<file path="config.mk">
export PLATFORM = asap7
export DESIGN_NAME = board_check_seq
export DESIGN_NICKNAME = d
export VERILOG_FILES = /design/src/rtl/board_check_seq.sv
export SDC_FILE = /design/constraint.sdc
export NUM_CORES = 1
export LEC_CHECK = 0
export ABC_AREA = 0
export BUFFER_PORTS_ARGS = -buffer_cell BUFx2_ASAP7_75t_R
export CAP_MARGIN = 5
export CELL_PAD_IN_SITES_DETAIL_PLACEMENT = 1
export CELL_PAD_IN_SITES_GLOBAL_PLACEMENT = 1
export CORE_MARGIN = 1
export CORE_UTILIZATION = 52
export CORNER = TC
export DETAILED_ROUTE_END_ITERATION = 6
export GPL_TIMING_DRIVEN = 0
export PLACE_DENSITY = 0.95
export SLEW_MARGIN = 5
export SYNTH_ARGS = -nofsm -noshare
export SYNTH_HDL_FRONTEND = slang
export SYNTH_SLANG_ARGS = --single-unit
export TNS_END_PERCENT = 100
</file>
<file path="constraint.sdc">
# times in ps, capacitances in fF
create_clock -name clka -period 1670 [get_ports clka]
set_clock_uncertainty 5 [all_clocks]
set_input_delay 334 -clock clka [delete_from_list [all_inputs] [get_ports clka]]
set_output_delay 334 -clock clka [all_outputs]
set_load 2 [all_outputs]
</file>
<file path="src/rtl/board_check_seq.sv">
// board_check_seq: CHECKING-phase sequencer for the Sudoku board.
// Walks the 81-cell board RAM as 27 groups (9 rows, 9 columns, 9 boxes),
// one read per clock. Each group must hold exactly the values 1..9.
// The walk stops at the first failing group and reports done/solved.
//
// Read handshake: rd_en high in a cycle issues a read of rd_addr.
// rd_data carries that cell in the following cycle, with a fixed latency of
// one cycle and no backpressure. The group/cell tag of each issued read is
// registered alongside it, so the check stage knows which group the returned
// word belongs to.
module board_check_seq #(
  parameter int SIDE   = 9,
  parameter int BOX    = 3,
  parameter int ADDR_W = 7,
  parameter int VAL_W  = 4
) (
  input  logic              clka,
  input  logic              restart_n,
  input  logic              check_flag,
  output logic              rd_en,
  output logic [ADDR_W-1:0] rd_addr,
  input  logic [VAL_W-1:0]  rd_data,
  output logic              busy,
  output logic              done,
  output logic              solved,
  output logic [4:0]        err_group,
  output logic [1:0]        dbg_state
);

  localparam logic [1:0] IDLE   = 2'd0;
  localparam logic [1:0] SCAN   = 2'd1;
  localparam logic [1:0] DRAIN  = 2'd2;
  localparam logic [1:0] REPORT = 2'd3;

  localparam logic [4:0] LAST_G = 5'(3 * SIDE - 1);
  localparam logic [3:0] LAST_K = 4'(SIDE - 1);

  logic [1:0]      state_q, state_d;
  logic [4:0]      g_q, g_d;
  logic [3:0]      k_q, k_d;
  logic [SIDE-1:0] seen_q, seen_d;
  logic            pend_q, pend_d;   // a read was issued last cycle
  logic            first_q, first_d; // that read was cell 0 of its group
  logic [4:0]      tag_q, tag_d;     // group of that read
  logic            solved_q, solved_d;
  logic [4:0]      err_q, err_d;

  logic [3:0]      row, col;
  logic [4:0]      b;
  logic [SIDE-1:0] mask_eff, onehot;
  logic            val_ok, chk_en, bad, fail;

  assign b = g_q - 5'd18;

  // Map the (group, cell) counters to a board row/column.
  always_comb begin
    row = '0;
    col = '0;
    if (g_q < 5'd9) begin
      row = g_q[3:0];
      col = k_q;
    end else if (g_q < 5'd18) begin
      row = k_q;
      col = 4'(g_q - 5'd9);
    end else begin
      row = 4'((b / BOX) * BOX + k_q / BOX);
      col = 4'((b % BOX) * BOX + k_q % BOX);
    end
  end

  // Check stage: the first cell of a group sees an empty mask, which removes
  // the need for a bubble between groups.
  assign mask_eff = first_q ? '0 : seen_q;
  assign val_ok   = (rd_data != '0) && (rd_data <= VAL_W'(SIDE));
  assign onehot   = val_ok ? (SIDE'(1) << (rd_data - VAL_W'(1))) : '0;
  assign chk_en   = pend_q && ((state_q == SCAN) || (state_q == DRAIN));
  assign bad      = !val_ok || ((mask_eff & onehot) != '0);
  assign fail     = chk_en && bad;

  // Next-state logic for the FSM, counters, check pipeline and results.
  always_comb begin
    state_d  = state_q;
    g_d      = g_q;
    k_d      = k_q;
    seen_d   = seen_q;
    pend_d   = pend_q;
    first_d  = first_q;
    tag_d    = tag_q;
    solved_d = solved_q;
    err_d    = err_q;

    if (chk_en && !bad) begin
      seen_d = mask_eff | onehot;
    end

    case (state_q)
      IDLE: begin
        if (check_flag) begin
          state_d  = SCAN;
          g_d      = '0;
          k_d      = '0;
          seen_d   = '0;
          pend_d   = 1'b0;
          solved_d = 1'b0;
          err_d    = '0;
        end
      end
      SCAN: begin
        pend_d  = !fail;
        tag_d   = g_q;
        first_d = (k_q == '0);
        if (fail) begin
          state_d = REPORT;
          err_d   = tag_q;
          pend_d  = 1'b0;
        end else if (k_q == LAST_K) begin
          k_d = '0;
          if (g_q == LAST_G) begin
            state_d = DRAIN;
          end else begin
            g_d = g_q + 5'd1;
          end
        end else begin
          k_d = k_q + 4'd1;
        end
      end
      DRAIN: begin
        pend_d  = 1'b0;
        state_d = REPORT;
        if (fail) begin
          err_d = tag_q;
        end else begin
          solved_d = 1'b1;
        end
      end
      default: begin
        state_d = IDLE;
      end
    endcase
  end

  // State registers with synchronous active-low reset.
  always_ff @(posedge clka) begin
    if (!restart_n) begin
      state_q  <= IDLE;
      g_q      <= '0;
      k_q      <= '0;
      seen_q   <= '0;
      pend_q   <= 1'b0;
      first_q  <= 1'b0;
      tag_q    <= '0;
      solved_q <= 1'b0;
      err_q    <= '0;
    end else begin
      state_q  <= state_d;
      g_q      <= g_d;
      k_q      <= k_d;
      seen_q   <= seen_d;
      pend_q   <= pend_d;
      first_q  <= first_d;
      tag_q    <= tag_d;
      solved_q <= solved_d;
      err_q    <= err_d;
    end
  end

  // A failure seen this cycle suppresses the read that would follow it.
  assign rd_en     = (state_q == SCAN) && !fail;
  assign rd_addr   = (state_q == SCAN) ? ADDR_W'(row * SIDE + col) : '0;
  assign busy      = (state_q == SCAN) || (state_q == DRAIN);
  assign done      = (state_q == REPORT);
  assign solved    = solved_q;
  assign err_group = err_q;
  assign dbg_state = state_q;

endmodule

</file>
==> impl_metrics.xml, run 1 <==
<?xml version="1.0" encoding="UTF-8"?>
<metrics>
  <group name="outcome">
    <metric name="result_of_the_run" unit="">completed</metric>
  </group>
  <group name="die">
    <metric name="die_width" unit="µm">11.4</metric>
    <metric name="top_level_ports" unit="">25</metric>
    <metric name="dieHeight" unit="µm">11.4</metric>
    <metric name="core_ar" unit="µm²">86.3</metric>
    <metric name="die-area" unit="µm²">131</metric>
    <metric name="starting_density_of_the_core" unit="%">53.7</metric>
    <metric name="fp-row-count" unit="">34</metric>
  </group>
  <group name="setup_path">
    <metric name="most_numerous_cell_on_the_critical_path" unit="">BUFx2_ASAP7_75t_R</metric>
    <metric name="crit_type" unit="">reg2out</metric>
    <metric name="timing.critical_path.buf_inv" unit="">7</metric>
    <metric name="critical_path_arrival" unit="ps">867</metric>
    <metric name="worst_ep_required_time" unit="ps">1331</metric>
    <metric name="crit_path_end_kind" unit="">output pin</metric>
    <metric name="critical_path.startpoint_type" unit="">flip-flop</metric>
    <metric name="critical_path.max_fanout" unit="">10</metric>
    <metric name="worst_path_dominant_cell_family" unit="">adder cells</metric>
    <metric name="crit_slowest_cell" unit="">DFFHQNx1_ASAP7_75t_R</metric>
    <metric name="max_stage_delay" unit="ps">76</metric>
  </group>
  <group name="clocking">
    <metric name="clock_path_buffers" unit="">2</metric>
    <metric name="post-cts-setup-buffer-count" unit="">0</metric>
    <metric name="cts_root_buf" unit="">BUFx2_ASAP7_75t_R</metric>
    <metric name="insertion_delay" unit="ps">53</metric>
    <metric name="cts_tree" unit="">built</metric>
    <metric name="cts_made_buffers" unit="">5</metric>
    <metric name="cts.htree.levels" unit="">2</metric>
    <metric name="number_of_hold_buffers_added_after_cts" unit="">0</metric>
    <metric name="clock_sink_count" unit="">33</metric>
    <metric name="path_clk_slew" unit="ps">33</metric>
    <metric name="cts_resized" unit="">0</metric>
  </group>
  <group name="drt">
    <metric name="detail_route.vias_per_cell" unit="">7.49</metric>
    <metric name="detail_route.wl_per_cell" unit="µm">2.15</metric>
    <metric name="m2_length" unit="µm">394</metric>
    <metric name="drtIter0Drc" unit="">97</metric>
    <metric name="route.antenna.remaining_nets" unit="">0</metric>
    <metric name="wirelength" unit="µm">1070</metric>
    <metric name="via_count" unit="">3721</metric>
    <metric name="drt_first_pass_iters" unit="">4</metric>
    <metric name="dr_wl_m4" unit="µm">83</metric>
    <metric name="dr_wl_m3" unit="µm">573</metric>
    <metric name="drcViolationCount" unit="">0</metric>
  </group>
  <group name="grt">
    <metric name="globalRouteTotalUtil" unit="%">9.87</metric>
    <metric name="grt_overflow_total" unit="">0</metric>
    <metric name="grt_start_max_net_pins" unit="">11</metric>
    <metric name="wire_length_of_the_first_global_routing_pass" unit="µm">1730</metric>
    <metric name="vias_in_the_first_global_route" unit="">3663</metric>
  </group>
  <group name="worst_hold_path">
    <metric name="hp-class" unit="">reg2reg</metric>
  </group>
  <group name="yosys">
    <metric name="synth_area_per_cell" unit="µm²">0.117</metric>
    <metric name="synth.area.top_cells" unit="">DFFHQNx1_ASAP7_75t_R (21%), AND2x2_ASAP7_75t_R (7.2%), AND3x1_ASAP7_75t_R (5.7%), OR3x1_ASAP7_75t_R (5.5%), NOR2x1_ASAP7_75t_R (4.5%)</metric>
    <metric name="synthesis.area" unit="µm²">46.3</metric>
    <metric name="synth.lib_cells_used.distinct" unit="">40</metric>
    <metric name="postSynthCellCount" unit="">397</metric>
    <metric name="number_of_register_bits_inferred_by_synthesis" unit="">33</metric>
    <metric name="ys_async_sr_fraction" unit="%">0</metric>
    <metric name="yosys_most_used_dff" unit="">DFFHQNx1_ASAP7_75t_R</metric>
    <metric name="postSynthNetCount" unit="">410</metric>
    <metric name="synthDominantCellAreaShare" unit="%">20.8</metric>
    <metric name="yosysTopAreaCell" unit="">DFFHQNx1_ASAP7_75t_R</metric>
    <metric name="yosysWarningCount" unit="">1</metric>
    <metric name="ys_seq_area_share" unit="%">20.8</metric>
  </group>
  <group name="final_layout">
    <metric name="drive_above_1_share" unit="%">39.4</metric>
    <metric name="final_nets" unit="">441</metric>
    <metric name="final-instance-count-excl-fill" unit="">497</metric>
    <metric name="area_growth_syn_to_layout" unit="%">9.79</metric>
    <metric name="mostFrequentLayoutCell" unit="">BUFx2_ASAP7_75t_R</metric>
    <metric name="antenna_cell_count" unit="">0</metric>
    <metric name="commonest_cells_after_routing_fill_and_taps_aside" unit="">BUFx2_ASAP7_75t_R (53), AND2x2_ASAP7_75t_R (38), INVx1_ASAP7_75t_R (33), DFFHQNx1_ASAP7_75t_R (33), AND3x1_ASAP7_75t_R (30)</metric>
  </group>
  <group name="placed_design">
    <metric name="post-place-cells" unit="">489</metric>
    <metric name="gp_routability_congestion" unit="">0.611</metric>
    <metric name="place.port_buffers" unit="">24</metric>
    <metric name="dpl_hpwl" unit="µm">815</metric>
  </group>
  <group name="power">
    <metric name="power.density_cell_area" unit="nW/µm²">1120</metric>
    <metric name="p_leak" unit="µW">0.0524</metric>
    <metric name="vdd_drop_max" unit="µV">436</metric>
  </group>
  <group name="sta">
    <metric name="timing.slew.headroom" unit="%">69.9</metric>
    <metric name="worst_pin_slew" unit="ps">96.2</metric>
    <metric name="fin_crit" unit="ps">1206</metric>
    <metric name="grt_setup_unrepaired" unit="">no</metric>
    <metric name="final.period_utilization" unit="%">72.2</metric>
    <metric name="fmax" unit="MHz">829</metric>
    <metric name="final_max_slew_viol_count" unit="">0</metric>
    <metric name="setup_violation_total_in_the_final_timing_report" unit="">0</metric>
    <metric name="final-hold-violation-count" unit="">0</metric>
    <metric name="setup_tns" unit="ps">0</metric>
  </group>
  <group name="run">
    <metric name="drv.max_cap_violation_count" unit="">0</metric>
  </group>
</metrics>
metal layers:
layer | track usage (%) | vias to the layer above | share of wire [%]
M1 | - | 1441 | -
M2 | 21.6 | 2066 | 37
M3 | 22.3 | 185 | 54
M4 | 1.65 | 29 | 7.7
M5 | 1.59 | 0 | 1.9
M6 | 0 | 0 | 0
M7 | 0 | - | 0
synthesized netlist by cell type (2+ instances only):
cell and n:
NAND2x1_ASAP7_75t_R 19, DFFHQNx1_ASAP7_75t_R 33, OR4x1_ASAP7_75t_R 7, AND4x1_ASAP7_75t_R 8, AO211x2_ASAP7_75t_R 2, NOR3x1_ASAP7_75t_R 2
INVx1_ASAP7_75t_R 33, AO32x1_ASAP7_75t_R 5, AND2x2_ASAP7_75t_R 38, OR2x2_ASAP7_75t_R 10, XNOR2x1_ASAP7_75t_R 2, AND3x1_ASAP7_75t_R 30
AO21x1_ASAP7_75t_R 20, XNOR2x2_ASAP7_75t_R 11, NAND3x1_ASAP7_75t_R 2, BUFx6f_ASAP7_75t_R 2, NOR2x1_ASAP7_75t_R 24, OAI22x1_ASAP7_75t_R 8
OR5x1_ASAP7_75t_R 4, OA21x2_ASAP7_75t_R 18, AO221x1_ASAP7_75t_R 4, BUFx2_ASAP7_75t_R 24, OA211x2_ASAP7_75t_R 12, OR3x1_ASAP7_75t_R 29
AOI21x1_ASAP7_75t_R 6, XOR2x2_ASAP7_75t_R 7, AND5x1_ASAP7_75t_R 2, AO31x2_ASAP7_75t_R 3, AOI211x1_ASAP7_75t_R 2, AOI22x1_ASAP7_75t_R 3
OAI21x1_ASAP7_75t_R 11, MAJx2_ASAP7_75t_R 2, FAx1_ASAP7_75t_R 6, OA31x2_ASAP7_75t_R 2
power by group:
| group | internal (µW) | switching [µW] | leakage, µW | total (µW) |
|---|---|---|---|---|
| combinational | 6.79 | 8.84 | 0.0442 | 15.7 |
| clock | 7.70 | 8.26 | 0.000921 | 16.0 |
| sequential | 24.7 | 0.691 | 0.00729 | 25.4 |
sequential cells by signal, indices dropped and copies added, names as in the netlist, 2 cells and up:
name,cells
dbg_state,2
err_group,5
g_q,5
k_q,4
seen_q,9
tag_q,5
worst paths after layout:
path / startpoint / to / slack, ps / cells after the start
max reg2reg: k_q[3] / g_q[4] / 1331 / 9
min: tag_q[3] / err_group[3] / 61 / 2
max: g_q[1] / rd_addr[6] / 464 / 25
min reg2reg: tag_q[3] / err_group[3] / 61 / 2
per-stage QoR:
step,setup slack (ps),cell area [µm²],utilization (%),hold slack [ps],power (µW)
after floorplan,600,46.3,-,61.7,39.2
after global placement,549,50.1,58.0,63.4,41.7
after detailed placement,533,50.1,58.0,63.9,42.0
after CTS,467,50.9,59.0,62.1,57.1
after global routing,436,50.9,59.0,62.5,58.5
final,464,50.9,59.0,61.3,57.0
cell families after synthesis:
logic type | Yosys count | share of synthesized area, %
and+or+nand+nor | 177 | 35.1
AOI/OAI and AO/OA | 98 | 25.9
buffers and inverters | 61 | 7.96
DFF | 33 | 20.8
xor gates and xnor gates | 20 | 6.99
adders and majority gates | 8 | 3.21
worst min-delay path: stages, from the launching register on:
cell                  delay (ps)
DFFHQNx1_ASAP7_75t_R          61
OAI21x1_ASAP7_75t_R           10
AND2x2_ASAP7_75t_R            18
area by class of cell:
type	instances	area [µm²]
clock buffer	8	0.802
tap	68	1.98
inverter	33	1.44
buffer	28	2.25
sequential	33	9.62
fill	668	35.4
timing repair buffer	24	1.75
multi-input combinational	303	33.0
Note: power is estimated with default switching activity, not from simulation.
==> run 2: changes to the inputs <==
Settings changed: CORE_UTILIZATION 52 to 48, PLACE_DENSITY 0.95 to 0.9.
Clock period 1670 ps to 1238 ps, I/O delays scaled along.
==> run 2 against run 1 <==
Compared with the run above: register-to-register slack lost 430 ps; first-iteration DRC count shrank 21%; power grew 42%; global-route usage shrank 0.65 points; cell area grew 0.57%; clock-buffer cell count shrank 2; clock power grew 59%; largest cell class unchanged; largest power group unchanged.
==> impl_metrics.xml, run 2 (synthesis gave the netlist of run 1 again) <==
<?xml version="1.0" encoding="UTF-8"?>
<metrics>
  <group name="clocking">
    <metric name="cts_root_buf" unit="">BUFx2_ASAP7_75t_R</metric>
    <metric name="clock_path_buffers" unit="">2</metric>
    <metric name="clock_sink_count" unit="">33</metric>
    <metric name="cts.htree.levels" unit="">2</metric>
    <metric name="cts_tree" unit="">built</metric>
    <metric name="path_clk_slew" unit="ps">39</metric>
    <metric name="cts_made_buffers" unit="">5</metric>
    <metric name="insertion_delay" unit="ps">55</metric>
    <metric name="cts_resized" unit="">0</metric>
    <metric name="post-cts-setup-buffer-count" unit="">0</metric>
    <metric name="number_of_hold_buffers_added_after_cts" unit="">0</metric>
  </group>
  <group name="drt">
    <metric name="route.antenna.remaining_nets" unit="">0</metric>
    <metric name="drtIter0Drc" unit="">77</metric>
    <metric name="via_count" unit="">3649</metric>
    <metric name="detail_route.vias_per_cell" unit="">7.28</metric>
    <metric name="detail_route.wl_per_cell" unit="µm">2.04</metric>
    <metric name="wirelength" unit="µm">1020</metric>
    <metric name="drt_first_pass_iters" unit="">4</metric>
    <metric name="drcViolationCount" unit="">0</metric>
  </group>
  <group name="die">
    <metric name="core_ar" unit="µm²">95.0</metric>
    <metric name="fp-row-count" unit="">36</metric>
    <metric name="top_level_ports" unit="">25</metric>
    <metric name="dieHeight" unit="µm">11.8</metric>
    <metric name="die-area" unit="µm²">140</metric>
    <metric name="starting_density_of_the_core" unit="%">48.8</metric>
    <metric name="die_width" unit="µm">11.8</metric>
  </group>
  <group name="setup_path">
    <metric name="most_numerous_cell_on_the_critical_path" unit="">BUFx2_ASAP7_75t_R</metric>
    <metric name="regToRegEndpoint" unit="">g_q[1]</metric>
    <metric name="reg2reg_slack" unit="ps">900</metric>
    <metric name="reg2reg_depth" unit="">9</metric>
    <metric name="critical_path.max_fanout" unit="">10</metric>
    <metric name="critical_path.startpoint_type" unit="">flip-flop</metric>
    <metric name="timing.critical_path.buf_inv" unit="">7</metric>
    <metric name="crit_slowest_cell" unit="">DFFHQNx1_ASAP7_75t_R</metric>
    <metric name="crit_path_end_kind" unit="">output pin</metric>
    <metric name="max_stage_delay" unit="ps">78</metric>
    <metric name="worst_ep_required_time" unit="ps">985</metric>
    <metric name="critical_path_arrival" unit="ps">867</metric>
    <metric name="worst_r2r_startpoint" unit="">dbg_state[0]</metric>
    <metric name="worst_path_dominant_cell_family" unit="">adder cells</metric>
    <metric name="crit_type" unit="">reg2out</metric>
  </group>
  <group name="final_layout">
    <metric name="drive_above_1_share" unit="%">39.4</metric>
    <metric name="fin_area" unit="µm²">51.1</metric>
    <metric name="mostFrequentLayoutCell" unit="">BUFx2_ASAP7_75t_R</metric>
    <metric name="largest_register_ffs" unit="">9</metric>
    <metric name="area_growth_syn_to_layout" unit="%">10.4</metric>
    <metric name="antenna_cell_count" unit="">0</metric>
    <metric name="commonest_cells_after_routing_fill_and_taps_aside" unit="">BUFx2_ASAP7_75t_R (53), AND2x2_ASAP7_75t_R (38), INVx1_ASAP7_75t_R (33), DFFHQNx1_ASAP7_75t_R (33), AND3x1_ASAP7_75t_R (30)</metric>
    <metric name="final_nets" unit="">441</metric>
    <metric name="final-instance-count-excl-fill" unit="">501</metric>
    <metric name="reg_with_most_ffs" unit="">seen_q</metric>
  </group>
  <group name="placed_design">
    <metric name="placed_cell_area" unit="µm²">50.2</metric>
    <metric name="place.port_buffers" unit="">24</metric>
    <metric name="dpl_hpwl" unit="µm">800</metric>
    <metric name="post-place-cells" unit="">493</metric>
    <metric name="place_worst_setup_slack" unit="ps">187</metric>
    <metric name="gp_routability_congestion" unit="">0.579</metric>
  </group>
  <group name="power">
    <metric name="power.clock.fraction" unit="%">31.6</metric>
    <metric name="power.density_cell_area" unit="nW/µm²">1580</metric>
    <metric name="power.switching_fraction" unit="%">31.3</metric>
    <metric name="switching_power" unit="µW">25.3</metric>
    <metric name="p_int" unit="µW">55.4</metric>
    <metric name="p_seq_share" unit="%">42.3</metric>
    <metric name="vdd_drop_max" unit="µV">809</metric>
    <metric name="p_leak" unit="µW">0.0527</metric>
    <metric name="power_frac_comb" unit="%">26.1</metric>
  </group>
  <group name="sta">
    <metric name="final.period_utilization" unit="%">90.4</metric>
    <metric name="worst_pin_slew" unit="ps">92.0</metric>
    <metric name="whs" unit="ps">58.9</metric>
    <metric name="setup_violation_total_in_the_final_timing_report" unit="">0</metric>
    <metric name="fmax" unit="MHz">894</metric>
    <metric name="timing.slew.headroom" unit="%">71.2</metric>
    <metric name="fin_crit" unit="ps">1119</metric>
    <metric name="grt_setup_unrepaired" unit="">no</metric>
    <metric name="setup_tns" unit="ps">0</metric>
    <metric name="final_max_slew_viol_count" unit="">0</metric>
    <metric name="final-hold-violation-count" unit="">0</metric>
    <metric name="worst_slack" unit="ps">119</metric>
  </group>
  <group name="grt">
    <metric name="wire_length_of_the_first_global_routing_pass" unit="µm">1680</metric>
    <metric name="vias_in_the_first_global_route" unit="">3551</metric>
    <metric name="grt_start_max_net_pins" unit="">13</metric>
    <metric name="globalRouteTotalUtil" unit="%">9.22</metric>
    <metric name="grt_overflow_total" unit="">0</metric>
  </group>
  <group name="worst_hold_path">
    <metric name="worst_hold_startpoint" unit="">tag_q[4]</metric>
    <metric name="hp-class" unit="">reg2reg</metric>
    <metric name="whs_path_depth" unit="">2</metric>
    <metric name="hold_path_end" unit="">err_group[4]</metric>
  </group>
  <group name="run">
    <metric name="drv.max_cap_violation_count" unit="">0</metric>
  </group>
  <group name="outcome">
    <metric name="result_of_the_run" unit="">completed</metric>
  </group>
</metrics>
==> run 2: cell types whose count changed in the layout (fill, tap and decap cells not counted), sizes merged <==
| cell | delta |
|---|---|
| BUF | -2 |
| INV | +2 |
==> run 2: through the flow <==
step	utilization [%]	power (µW)
global placement	52.8	56.2
global route	53.8	82.9
detailed placement	52.8	56.5
floorplan	-	52.8
finish	53.8	80.7
CTS	53.8	80.8
==> run 2: worst max-delay path by stage <==
stage,start,to,slack [ps],cells after the start
global route,g_q[1],rd_addr[6],89,25
detailed placement,g_q[1],rd_addr[6],187,25
global placement,g_q[1],rd_addr[6],200,25
finish,g_q[1],rd_addr[6],119,25
floorplan,g_q[1],rd_addr[6],254,24
CTS,g_q[1],rd_addr[6],120,25
==> run 2: layer usage <==
layer	global-route usage (%)	vias up	routed length [µm]	part of all wire, %
M4	1.63	19	79	7.7
M5	1.99	0	18	1.8
M3	19.8	187	525	51
M2	21.1	2001	398	39
M1	-	1442	-	-
M7	0	-	0	0
M6	0	0	0	0
==> run 2: power groups by stage <==
stage / registers [µW] / clock network, µW / logic [µW]
after floorplan: 35.5 / 0 / 17.3
final: 34.2 / 25.5 / 21.0
after CTS: 34.2 / 25.7 / 21.0
after global routing: 34.2 / 26.6 / 22.0
after global placement: 35.6 / 0 / 20.6
after detailed placement: 35.6 / 0 / 20.9
==> run 2: area by class of cell <==
cell class	instances	area, µm²
repair buffers	24	1.75
multi-input cells	303	33.0
inverters	33	1.44
well taps	72	2.10
fillers	682	43.9
clock buffers	6	0.802
clock inverters	2	0.175
plain buffers	28	2.25
flip-flops and latches	33	9.62
==> run 2: worst min-delay path: cells and delay by family, from the launching register on <==
kind / cells / cell delay [ps]
AND/OR/NAND/NOR: 1 / 18
flip-flops: 1 / 62
AO/OA/AOI/OAI: 1 / 10
==> run 3: changes to the inputs <==
Settings changed: CELL_PAD_IN_SITES_DETAIL_PLACEMENT 1 to unset, CELL_PAD_IN_SITES_GLOBAL_PLACEMENT 1 to unset, CORE_UTILIZATION 48 to 54, PLACE_DENSITY 0.9 to 0.82.
==> run 3 against run 2 <==
Compared with the run above: power is 6.2% higher; die area down 9.3%; flip-flop and latch count did not move; critical path type unchanged.
==> impl_metrics.xml, run 3 (synthesis gave the netlist of run 1 again) <==
<?xml version="1.0" encoding="UTF-8"?>
<metrics>
  <group name="power">
    <metric name="p_leak" unit="µW">0.0531</metric>
    <metric name="p_seq_share" unit="%">39.9</metric>
    <metric name="power.density_cell_area" unit="nW/µm²">1670</metric>
    <metric name="power.clock.fraction" unit="%">35.7</metric>
    <metric name="p_int" unit="µW">61.2</metric>
    <metric name="vdd_drop_max" unit="µV">627</metric>
    <metric name="fin_total_pwr" unit="µW">85.7</metric>
    <metric name="power.switching_fraction" unit="%">28.5</metric>
    <metric name="power_frac_comb" unit="%">24.4</metric>
    <metric name="switching_power" unit="µW">24.4</metric>
  </group>
  <group name="drt">
    <metric name="drtIter0Drc" unit="">57</metric>
    <metric name="dr_wl_m4" unit="µm">92</metric>
    <metric name="drt_first_pass_iters" unit="">4</metric>
    <metric name="detail_route.vias_per_cell" unit="">7.45</metric>
    <metric name="via_count" unit="">3701</metric>
    <metric name="dr_wl_m3" unit="µm">475</metric>
    <metric name="wirelength" unit="µm">927</metric>
    <metric name="drcViolationCount" unit="">0</metric>
    <metric name="route.antenna.remaining_nets" unit="">0</metric>
    <metric name="m2_length" unit="µm">337</metric>
    <metric name="detail_route.wl_per_cell" unit="µm">1.87</metric>
  </group>
  <group name="placed_design">
    <metric name="place_worst_setup_slack" unit="ps">197</metric>
    <metric name="gp_routability_congestion" unit="">0.588</metric>
    <metric name="place.port_buffers" unit="">24</metric>
    <metric name="dpl_hpwl" unit="µm">708</metric>
    <metric name="placed_cell_area" unit="µm²">50.1</metric>
  </group>
  <group name="grt">
    <metric name="vias_in_the_first_global_route" unit="">3442</metric>
    <metric name="grt_overflow_total" unit="">0</metric>
    <metric name="globalRouteTotalUtil" unit="%">9.13</metric>
    <metric name="grt_start_max_net_pins" unit="">12</metric>
    <metric name="wire_length_of_the_first_global_routing_pass" unit="µm">1530</metric>
  </group>
  <group name="setup_path">
    <metric name="reg2reg_slack" unit="ps">904</metric>
    <metric name="most_numerous_cell_on_the_critical_path" unit="">BUFx2_ASAP7_75t_R</metric>
    <metric name="crit_path_end_kind" unit="">output pin</metric>
    <metric name="crit_slowest_cell" unit="">DFFHQNx1_ASAP7_75t_R</metric>
    <metric name="crit_type" unit="">reg2out</metric>
    <metric name="critical_path.startpoint_type" unit="">flip-flop</metric>
    <metric name="critical_path.max_fanout" unit="">10</metric>
    <metric name="critical_path_arrival" unit="ps">854</metric>
    <metric name="worst_ep_required_time" unit="ps">985</metric>
    <metric name="max_stage_delay" unit="ps">77</metric>
  </group>
  <group name="clocking">
    <metric name="clock_path_buffers" unit="">2</metric>
    <metric name="cts_made_buffers" unit="">5</metric>
    <metric name="insertion_delay" unit="ps">54</metric>
    <metric name="number_of_hold_buffers_added_after_cts" unit="">0</metric>
    <metric name="cts_root_buf" unit="">BUFx2_ASAP7_75t_R</metric>
    <metric name="cts.htree.levels" unit="">2</metric>
    <metric name="cts_resized" unit="">0</metric>
    <metric name="cts_tree" unit="">built</metric>
    <metric name="clock_sink_count" unit="">33</metric>
    <metric name="post-cts-setup-buffer-count" unit="">0</metric>
    <metric name="path_clk_slew" unit="ps">37</metric>
  </group>
  <group name="die">
    <metric name="die_width" unit="µm">11.3</metric>
    <metric name="starting_density_of_the_core" unit="%">54.6</metric>
    <metric name="core_ar" unit="µm²">84.8</metric>
    <metric name="fp-row-count" unit="">34</metric>
    <metric name="top_level_ports" unit="">25</metric>
    <metric name="dieHeight" unit="µm">11.3</metric>
    <metric name="die-area" unit="µm²">127</metric>
  </group>
  <group name="outcome">
    <metric name="result_of_the_run" unit="">completed</metric>
  </group>
  <group name="sta">
    <metric name="final-hold-violation-count" unit="">0</metric>
    <metric name="timing.slew.headroom" unit="%">71.3</metric>
    <metric name="fin_crit" unit="ps">1107</metric>
    <metric name="final_max_slew_viol_count" unit="">0</metric>
    <metric name="grt_setup_unrepaired" unit="">no</metric>
    <metric name="worst_slack" unit="ps">131</metric>
    <metric name="fmax" unit="MHz">903</metric>
    <metric name="final.period_utilization" unit="%">89.4</metric>
    <metric name="setup_violation_total_in_the_final_timing_report" unit="">0</metric>
    <metric name="setup_tns" unit="ps">0</metric>
    <metric name="worst_pin_slew" unit="ps">92.0</metric>
    <metric name="whs" unit="ps">56.1</metric>
  </group>
  <group name="final_layout">
    <metric name="mostFrequentLayoutCell" unit="">BUFx2_ASAP7_75t_R</metric>
    <metric name="final_nets" unit="">441</metric>
    <metric name="reg_with_most_ffs" unit="">seen_q</metric>
    <metric name="combined_area_of_the_multi_input_logic_cells" unit="µm²">33.0</metric>
    <metric name="commonest_cells_after_routing_fill_and_taps_aside" unit="">BUFx2_ASAP7_75t_R (53), AND2x2_ASAP7_75t_R (38), INVx1_ASAP7_75t_R (33), DFFHQNx1_ASAP7_75t_R (33), AND3x1_ASAP7_75t_R (30)</metric>
    <metric name="area_growth_syn_to_layout" unit="%">10.7</metric>
    <metric name="antenna_cell_count" unit="">0</metric>
    <metric name="fin_area" unit="µm²">51.3</metric>
    <metric name="drive_above_1_share" unit="%">39.4</metric>
    <metric name="sequential_cell_area" unit="µm²">9.62</metric>
    <metric name="largest_register_ffs" unit="">9</metric>
    <metric name="final.fill_count" unit="">456</metric>
  </group>
  <group name="run">
    <metric name="drv.max_cap_violation_count" unit="">0</metric>
  </group>
  <group name="worst_hold_path">
    <metric name="hp-class" unit="">reg2reg</metric>
  </group>
</metrics>
==> run 3: final timing paths <==
check,start,to,cells after the start
worst max-delay path,g_q[1],rd_addr[6],25
worst min-delay path,tag_q[2],err_group[2],2
worst max register to register,dbg_state[0],g_q[2],9
worst min register to register,tag_q[2],err_group[2],2
==> run 3: final cells by class <==
cell class                      instances  share of cell area, %
Sequential cell                        33                   18.8
Multi-Input combinational cell        303                   64.4
Inverter                               33                   2.82
Timing Repair Buffer                   24                   3.41
Clock buffer                            8                   2.36
Tap cell                               68                   3.87
Buffer                                 28                   4.38
==> run 3: power groups by stage <==
stage	sequential, µW	clock [µW]	combinational [µW]
after CTS	34.2	30.6	20.8
after floorplan	35.5	0	17.3
after detailed placement	35.6	0	20.7
after global routing	34.2	31.7	21.8
final	34.2	30.6	20.9
after global placement	35.6	0	20.5
==> run 3: through the flow <==
stage          utilization [%]  instances
2_1_floorplan                -        397
3_3_place_gp              59.0        489
3_5_place_dp              59.0        489
4_1_cts                   60.5        497
5_1_grt                   60.5        497
6_report                  60.5        497
==> run 3: worst max-delay path: cells and delay by family (launching register included) <==
| family | cells | cell delay [ps] |
|---|---|---|
| buf+inv | 7 | 188 |
| fa+ha+maj | 5 | 202 |
| compound gates | 5 | 124 |
| simple gates | 7 | 169 |
| xor+xnor | 1 | 37 |
| flops | 1 | 77 |
==> run 3: metal layers <==
| layer | GRT usage [%] | vias to the layer above | share of wire [%] |
|---|---|---|---|
| M7 | 0 | - | 0 |
| M6 | 0 | 0 | 0 |
| M5 | 1.91 | 2 | 2.0 |
| M4 | 1.97 | 28 | 9.9 |
| M3 | 19.2 | 229 | 51 |
| M2 | 21.0 | 2000 | 36 |
| M1 | - | 1442 | - |
